`src/rtl/nano_mem_arbiter.sv`:
```
// Round-robin two-port arbiter in front of the single-port 256x16 NanoCPU memory.
// Optional grant statistics are enabled by defining NANO_ARB_STATS_EN.
module nano_mem_arbiter #(
    parameter int AW = 8,
    parameter int DW = 16
) (
    input  logic          ck,
    input  logic          rst,
    input  logic          req_a,
    input  logic          we_a,
    input  logic [AW-1:0] addr_a,
    input  logic [DW-1:0] wdata_a,
    output logic          ack_a,
    output logic [DW-1:0] rdata_a,
    input  logic          req_b,
    input  logic          we_b,
    input  logic [AW-1:0] addr_b,
    input  logic [DW-1:0] wdata_b,
    output logic          ack_b,
    output logic [DW-1:0] rdata_b,
    output logic          mem_ce,
    output logic          mem_we,
    output logic [AW-1:0] mem_addr,
    output logic [DW-1:0] mem_wdata,
    input  logic [DW-1:0] mem_rdata
`ifdef NANO_ARB_STATS_EN
    ,
    output logic [15:0]   grant_cnt_a,
    output logic [15:0]   grant_cnt_b
`endif
);

    typedef enum logic [1:0] {IDLE, ACCESS, RESP} state_t;
    typedef enum logic {PORT_A, PORT_B} port_t;

    state_t        state, state_nxt;
    port_t         last_grant, last_grant_nxt;
    port_t         win;
    logic          grant_vld;
    logic          mem_ce_nxt, mem_we_nxt, ack_a_nxt, ack_b_nxt;
    logic [AW-1:0] mem_addr_nxt;
    logic [DW-1:0] mem_wdata_nxt, rdata_a_nxt, rdata_b_nxt;

    // Round-robin pick: on a tie the port that did not win last time goes first.
    always_comb begin
        grant_vld = req_a | req_b;
        win       = PORT_A;
        if (req_a && req_b)
            win = (last_grant == PORT_A) ? PORT_B : PORT_A;
        else if (req_b)
            win = PORT_B;
    end

    always_ff @(posedge ck) begin
        // NOTE: sequential state uses non-blocking assignments so every register samples pre-edge values.
        if (!rst) begin
            state      <= IDLE;
            last_grant <= PORT_B;
            mem_ce     <= 1'b0;
            mem_we     <= 1'b0;
            mem_addr   <= '0;
            mem_wdata  <= '0;
            ack_a      <= 1'b0;
            ack_b      <= 1'b0;
            rdata_a    <= '0;
            rdata_b    <= '0;
        end else begin
            state      <= state_nxt;
            last_grant <= last_grant_nxt;
            mem_ce     <= mem_ce_nxt;
            mem_we     <= mem_we_nxt;
            mem_addr   <= mem_addr_nxt;
            mem_wdata  <= mem_wdata_nxt;
            ack_a      <= ack_a_nxt;
            ack_b      <= ack_b_nxt;
            rdata_a    <= rdata_a_nxt;
            rdata_b    <= rdata_b_nxt;
        end
    end

    always_comb begin
        state_nxt = IDLE;
        case (state)
            IDLE:    state_nxt = grant_vld ? ACCESS : IDLE;
            ACCESS:  state_nxt = RESP;
            RESP:    state_nxt = IDLE;
            default: state_nxt = IDLE;
        endcase
    end

    always_comb begin
        // NOTE: every output gets a default first so no path through the case infers a latch.
        last_grant_nxt = last_grant;
        mem_ce_nxt     = 1'b0;
        mem_we_nxt     = 1'b0;
        mem_addr_nxt   = mem_addr;
        mem_wdata_nxt  = mem_wdata;
        ack_a_nxt      = 1'b0;
        ack_b_nxt      = 1'b0;
        rdata_a_nxt    = rdata_a;
        rdata_b_nxt    = rdata_b;
        case (state)
            IDLE: begin
                if (grant_vld) begin
                    mem_ce_nxt     = 1'b1;
                    mem_we_nxt     = (win == PORT_A) ? we_a    : we_b;
                    mem_addr_nxt   = (win == PORT_A) ? addr_a  : addr_b;
                    mem_wdata_nxt  = (win == PORT_A) ? wdata_a : wdata_b;
                    last_grant_nxt = win;
                end
            end
            ACCESS: begin
                // last_grant already holds the port being served in this cycle.
                ack_a_nxt = (last_grant == PORT_A);
                ack_b_nxt = (last_grant == PORT_B);
                if (!mem_we) begin
                    if (last_grant == PORT_A) rdata_a_nxt = mem_rdata;
                    else                      rdata_b_nxt = mem_rdata;
                end
            end
            default: ;
        endcase
    end

`ifdef NANO_ARB_STATS_EN
    always_ff @(posedge ck) begin
        if (!rst) begin
            grant_cnt_a <= '0;
            grant_cnt_b <= '0;
        end else if (state == IDLE && grant_vld) begin
            if (win == PORT_A && grant_cnt_a != 16'hFFFF) grant_cnt_a <= grant_cnt_a + 16'd1;
            if (win == PORT_B && grant_cnt_b != 16'hFFFF) grant_cnt_b <= grant_cnt_b + 16'd1;
        end
    end
`endif

endmodule
```
`config.mk`:
```
export PLATFORM = ihp-sg13g2
export DESIGN_NAME = nano_mem_arbiter
export DESIGN_NICKNAME = d
export VERILOG_FILES = /design/src/rtl/nano_mem_arbiter.sv
export SDC_FILE = /design/constraint.sdc
export NUM_CORES = 1
export LEC_CHECK = 0
export ABC_AREA = 1
export ABC_CLOCK_PERIOD_IN_PS = 800
export BUFFER_PORTS_ARGS = -buffer_cell sg13g2_buf_2
export CELL_PAD_IN_SITES_DETAIL_PLACEMENT = 1
export CELL_PAD_IN_SITES_GLOBAL_PLACEMENT = 1
export CORE_MARGIN = 25
export CORE_UTILIZATION = 34
export CTS_BUF_LIST = sg13g2_buf_16
export CTS_CLUSTER_SIZE = 8
export DETAILED_ROUTE_END_ITERATION = 10
export PLACE_DENSITY_LB_ADDON = 0.08
export SYNTH_ARGS = -nofsm -noshare
export SYNTH_HDL_FRONTEND = slang
export SYNTH_SLANG_ARGS = --single-unit
```
`constraint.sdc`:
```
create_clock -name ck -period 0.8 [get_ports ck]
set_input_delay 0.12 -clock ck [delete_from_list [all_inputs] [get_ports ck]]
set_output_delay 0.12 -clock ck [all_outputs]
set_load 0.03 [all_outputs]
```
==> results.tsv, run 1 <==
metric	value	unit
Combinational Power Share	16.8	%
CTS tree	built	
GP Congestion	0.528	
Seq pwr share	43.3	%
Levels on crit path	9	
Metal4 Resource Use GR	0	%
WL per Instance	24.9	um
DIE WIDTH	181	um
drt total wl	16.4	mm
worst setup path start	state[0]	
die height	181	um
Setup crit start kind	flip-flop	
Core ar.	16800	um^2
CP max stage delay	0.19	ns
Nets	716	
leading area contributor after synthesis	dfrbpq_1	
drt initial violations	95	
ys flop type	dfrbpq_1	
Area contributors post-synth	dfrbpq_1 53%, nand2_1 11%, nand3_1 8.8%	
routed vias/inst	4.68	
Sink Count	63	
mean post-synth cell area	14.5	um^2
Metal2 Use GR	17.3	%
Root Buffer	buf_16	
sum of buffers and inverters on the critical path	4	
worst-margin pin slew	0.168	ns
Leakage	474	nW
Synth top area share	52.7	%
synthesis-to-finish area growth	60.9	%
r2r worst-path depth	9	
total gr overflow	0	
max-fanout violation count	1	
Cell Area, Synth	5860	um^2
Distinct cells, synth	16	
crit path to	mem_addr[7]	
GRT Metal3 Usage	9.90	%
largest net degree at the start of global routing	17	
Total GRT Usage	6.58	%
FMAX	1.12	GHz
switching pwr	2.21	mW
critical path cell sequence	inv_4 -> nand2_2 -> nor2_2 -> buf_8 -> buf_16 -> buf_8 -> nand2_2 -> nor2b_1 -> nor2_1	
Post-DRT Antenna Nets	0	
VDD IR max	11.2	mV
Filler cells	1171	
clock network power share	39.9	%
Max Slew Vio Count	0	
register area share after synthesis	52.7	%
R2R Path Start	state[0]	
FP Rows	34	
layer with the highest usage	Metal2	
Worst Clk Skew	0.0109	ns
Syn Inst Count	403	
Pwr Density	1150	nW/um^2
R2R setup slack	-0.09	ns
drt first pass iters	4	
critical path class	flip-flop to flip-flop	
hold_buf cts	0	
worst skew pair latency	0.21	ns
fin worst setup slack	-0.0917	ns
slew margin rel.	93.3	%
arrival time worst endpoint	0.99	ns
post-place setup slack	-0.116	ns
starting density of the core	34.9	%
Yosys reg bits	63	
final hold vios	0	
n_taps	0	
max cap viols	0	
Worst R2R End	mem_addr[7]	
Boundary Pins	130	
share of post-route cells with drive strength above 1	36.1	%
number of buffers added on ports	129	
dpl hpwl	13.2	mm
RSZ-0062 raised after global routing	yes	
CP endpoint kind	flip-flop	
remaining routing DRC violations	0	
cell internal pwr	8.65	mW
antenna violations before repair	0	
H-Tree Depth	4	
Switching Fraction	20.3	%
failing checks	max-fanout violations, negative setup slack	
final instance area	9430	um^2
Synth Warn #	1	
antenna cells	0	
Final Cycle Share	111	%
WP data required	0.90	ns
slowest CP cell	dfrbpq_2	
CTS Buf Count	17	
status	complete, but fails checks	
via count	3084	
post-layout minimum cycle time	0.892	ns
Clk pin slew, worst setup/hold paths	0.02	ns
CP max FO	8	
die area	32900	um^2
cell with the most instances after synthesis	nand2_1	
first-pass GRT wire length	24.1	mm
DP Area	8110	um^2
Top delay family on crit path	simple AND/OR/NAND/NOR gates	
vias in the first global route	3492	
HP Class	input pin to flip-flop	
Max clock buf depth	2	
Setup-failing EPs final	59	
Commonest cells post-synth	86 x nand2_1, 63 x dfrbpq_1, 57 x nand3_1, 56 x nor2b_1, 32 x nand2b_1	
[layout make-up]
class / count / area (um^2) / area share (%)
Clock buffer: 17 / 771 / 8.18
Clock inverter: 15 / 81.6 / 0.866
Sequential cell: 63 / 3090 / 32.8
Tie cell: 63 / 457 / 4.85
Multi-Input combinational cell: 290 / 2590 / 27.5
Inverter: 22 / 131 / 1.39
Timing Repair Buffer: 189 / 2300 / 24.4
[worst reg2reg max path, stage by stage (launching register included)]
cell	delay [ns]
dfrbpq_2	0.19
inv_4	0.03
nand2_2	0.06
nor2_2	0.10
buf_8	0.12
buf_16	0.08
buf_8	0.06
nand2_2	0.04
nor2b_1	0.06
nor2_1	0.04
[state kept, by name, summed over array words and instances (netlist names)]
signal      count
mem_wdata      16
rdata_a        16
rdata_b        16
mem_addr        8
state           2
ack_a           1
ack_b           1
last_grant      1
mem_ce          1
mem_we          1
[repair_timing]
| item | in CTS | in global routing |
|---|---|---|
| gates resized for setup | 35 | 32 |
| endpoints found under the hold margin | 0 | 0 |
| pin swaps | 5 | 5 |
| setup endpoints to repair | 60 | 60 |
| setup buffers | 4 | 2 |
[cells by family after synthesis]
kind of cell,after synthesis,synth area share [%]
compound gates,26,4.02
flops,63,52.7
simple gates,264,37.7
buf+inv,49,5.51
other cells,1,0.124
[how the worst min path moves through the flow]
| stage | from | to | slack (ns) | cells past startpoint |
|---|---|---|---|---|
| 5_1_grt | we_b | mem_we | 0.08 | 3 |
| 6_report | we_b | mem_we | 0.09 | 3 |
| 2_1_floorplan | we_b | mem_we | 0.23 | 2 |
| 3_3_place_gp | we_b | mem_we | 0.30 | 3 |
| 3_5_place_dp | we_b | mem_we | 0.30 | 3 |
| 4_1_cts | we_b | mem_we | 0.07 | 3 |
[routing by layer]
metal,routed length (um),vias up,part of all wire [%]
Metal1,-,1757,-
Metal2,9610,1313,59
Metal3,6750,12,41
Metal4,33,2,0.20
Metal5,30,-,0.18
[power groups by stage]
| stage | Combinational, mW | Sequential [mW] | Clock, mW |
|---|---|---|---|
| after global placement | 1.57 | 4.73 | 0 |
| final | 1.82 | 4.70 | 4.33 |
| after floorplan | 0.632 | 4.95 | 0 |
| after global routing | 1.98 | 4.73 | 4.56 |
| after CTS | 1.73 | 4.71 | 4.41 |
| after detailed placement | 1.59 | 4.73 | 0 |
[per-stage QoR]
stage                     instances  power [mW]  TNS, ns  hold slack (ns)  util [%]
after detailed placement        621        6.33    -4.97            0.300      48.3
after global placement          621        6.30    -3.27            0.298      48.3
after CTS                       657        10.9    -4.04           0.0678      55.0
after floorplan                 465        5.58    -1.52            0.226         -
final                           659        10.9    -3.19           0.0916      56.2
after global routing            659        11.3    -5.91           0.0809      56.2
[cell usage in the layout, fill, tap and decap left out]
cell type / count
a21oi_2: 1
and2_1: 2
and3_1: 1
buf_1: 20
buf_16: 23
buf_2: 133
buf_4: 3
buf_8: 27
dfrbpq_1: 59
dfrbpq_2: 4
inv_1: 33
inv_2: 3
inv_4: 1
nand2_1: 66
nand2_2: 23
nand2b_1: 32
nand3_1: 57
nor2_1: 25
nor2_2: 1
nor2b_1: 38
nor2b_2: 18
nor3_2: 1
o21ai_1: 25
tiehi: 63
Note: power is estimated with default switching activity, not from simulation.
==> inputs of run 2 (changes only) <==
--- a/config.mk
+++ b/config.mk
@@ -19,3 +19,4 @@
 export SYNTH_ARGS = -nofsm -noshare
 export SYNTH_HDL_FRONTEND = slang
 export SYNTH_SLANG_ARGS = --single-unit
+export TNS_END_PERCENT = 10
==> run 2 against run 1 <==
Against the previous run:
- the flow still finishes with violations (max-fanout violations, negative setup slack)
- combinational power shrank 5%
- count of clock-buffer cells in the layout is the same
- sequential share of layout area grew 0.73 points
- sequential power is essentially flat
- critical path depth shrank 1
- register-to-register slack is essentially flat
- routed wire length grew 0.13%
- final cell count grew 0.61%
- worst setup slack lost 0.013 ns
- flip-flop and latch count is the same
==> results.tsv, run 2 (synthesis gave the netlist of run 1 again) <==
metric	value	unit	change
status	complete, but fails checks		unchanged
failing checks	max-fanout violations, negative setup slack		unchanged
crit path to	mem_addr[0]		was mem_addr[7]
antenna violations before repair	0		unchanged
top flop regs	mem_wdata x16, rdata_a x16, rdata_b x16		unchanged
Pwr Density	1170	nW/um^2	was 1150 nW/um^2
Core ar.	16800	um^2	unchanged
placed insts	621		unchanged
first-pass GRT wire length	25.0	mm	was 24.1 mm
post-place setup slack	-0.216	ns	was -0.116 ns
FP Rows	34		unchanged
worst-margin pin slew	0.174	ns	was 0.168 ns
r2r worst-path depth	8		was 9
antenna cells	0		unchanged
largest net degree at the start of global routing	17		unchanged
worst skew pair latency	0.21	ns	about the same
WL per Instance	24.8	um	was 24.9 um
Root Buffer	buf_16		unchanged
switching pwr	2.21	mW	about the same
Sequential Area	3090	um^2	about the same
DIE WIDTH	181	um	unchanged
vias in the first global route	3487		was 3492
drt total wl	16.4	mm	about the same
Max Slew Vio Count	0		unchanged
setup TNS	-4.17	ns	was -3.19 ns
Worst Clk Skew	0.00466	ns	was 0.0109 ns
most common cell after layout, fill and taps aside	buf_2		unchanged
most frequent cells in the layout	136 x buf_2, 67 x nand2_1, 63 x tiehi		was 133 x buf_2, 66 x nand2_1, 63 x tiehi
RSZ-0062 raised after global routing	yes		unchanged
worst setup path start	state[0]		unchanged
routed vias/inst	4.72		was 4.68
Finished Core Util	54.9	%	was 56.2%
cell internal pwr	8.57	mW	was 8.65 mW
H-Tree Depth	4		unchanged
critical path class	flip-flop to flip-flop		unchanged
number of buffers added on ports	129		unchanged
Seq pwr share	43.6	%	was 43.3%
via count	3131		was 3084
Final Cycle Share	113	%	was 111%
total gr overflow	0		unchanged
Filler cells	1190		was 1171
CP endpoint kind	flip-flop		unchanged
final instance area	9210	um^2	was 9430 um^2
Max clock buf depth	2		unchanged
Total GRT Usage	6.81	%	was 6.58%
Post-DRT Antenna Nets	0		unchanged
dpl hpwl	13.3	mm	was 13.2 mm
n_taps	0		unchanged
Worst R2R End	mem_addr[0]		was mem_addr[7]
CTS tree	built		unchanged
max cap viols	0		unchanged
WP data required	0.89	ns	was 0.90 ns
synthesis-to-finish area growth	57.2	%	was 60.9%
GP Congestion	0.532		was 0.528
fin cells	663		was 659
max-fanout violation count	1		unchanged
Sink Count	63		unchanged
post-layout minimum cycle time	0.904	ns	was 0.892 ns
clock network power share	40.4	%	was 39.9%
arrival time worst endpoint	1.00	ns	was 0.99 ns
drt first pass iters	4		unchanged
slew margin rel.	93.1	%	was 93.3%
starting density of the core	34.9	%	unchanged
Boundary Pins	130		unchanged
Multi-input gate area	2530	um^2	was 2590 um^2
CTS Buf Count	17		unchanged
Leakage	478	nW	was 474 nW
Nets	720		was 716
die height	181	um	unchanged
VDD IR max	16.1	mV	was 11.2 mV
HP Class	input pin to flip-flop		unchanged
R2R setup slack	-0.10	ns	was -0.09 ns
final hold vios	0		unchanged
die area	32900	um^2	unchanged
CP max FO	7		was 8
Setup-failing EPs final	60		was 59
remaining routing DRC violations	0		unchanged
DP Area	8000	um^2	was 8110 um^2
Setup crit start kind	flip-flop		unchanged
hold_buf cts	0		unchanged
drt initial violations	137		was 95
share of post-route cells with drive strength above 1	32.6	%	was 36.1%
Combinational Power Share	16.0	%	was 16.8%
Clk pin slew, worst setup/hold paths	0.02	ns	about the same
fin worst setup slack	-0.104	ns	was -0.0917 ns
R2R Path Start	state[0]		unchanged
Switching Fraction	20.5	%	was 20.3%
FMAX	1.11	GHz	was 1.12 GHz
[run 2: worst min-delay path by stage]
stage               slack [ns]  startpoint  cells after the start        to
finish                    0.09        we_b                      3    mem_we
global route              0.09        we_b                      3    mem_we
floorplan                 0.23        we_b                      2    mem_we
global placement          0.30    state[0]                      1  state[1]
CTS                       0.09        we_b                      3    mem_we
detailed placement        0.31        we_b                      3    mem_we
[run 2: per-stage QoR]
step	total power, mW	hold WS (ns)
detailed placement	6.28	0.308
global route	11.2	0.0909
CTS	10.8	0.0882
global placement	6.24	0.301
finish	10.8	0.0937
floorplan	5.57	0.226
[run 2: critical path: stages (launching register included)]
cell	delay, ns
dfrbpq_2	0.20
inv_4	0.03
nand2_2	0.06
nor2_2	0.14
buf_8	0.13
buf_8	0.07
nand2_2	0.05
nor2b_1	0.07
nor2_1	0.05
[run 2: power by group through the flow]
| stage | Sequential (mW) | Combinational (mW) | Clock, mW |
|---|---|---|---|
| detailed placement | 4.73 | 1.54 | 0 |
| global placement | 4.73 | 1.52 | 0 |
| CTS | 4.71 | 1.64 | 4.44 |
| finish | 4.70 | 1.72 | 4.35 |
| global route | 4.73 | 1.88 | 4.58 |
| floorplan | 4.95 | 0.621 | 0 |
[run 2: metal layers]
layer	up-vias	wire length (um)	part of all wire [%]	global-route usage [%]
Metal1	1762	-	-	-
Metal2	1351	9680	59	18.2
Metal3	18	6640	40	9.97
Metal4	0	122	0.74	0
Metal5	-	0	0	0
[run 2: final cells by class]
type / instances / share of cell area, %
clock buffer: 17 / 8.37
multi-input combinational: 290 / 27.5
timing repair buffer: 193 / 23.4
inverter: 22 / 1.38
clock inverter: 15 / 0.886
tie: 63 / 4.96
sequential: 63 / 33.5
[run 2: timing repair]
action / 4_1_cts / 5_1_grt
gates resized for setup: 24 / 24
hold endpoints to repair: 0 / 0
endpoints found under the setup margin: 60 / 60
setup buffers: 8 / 2
pin swaps: 5 / 8
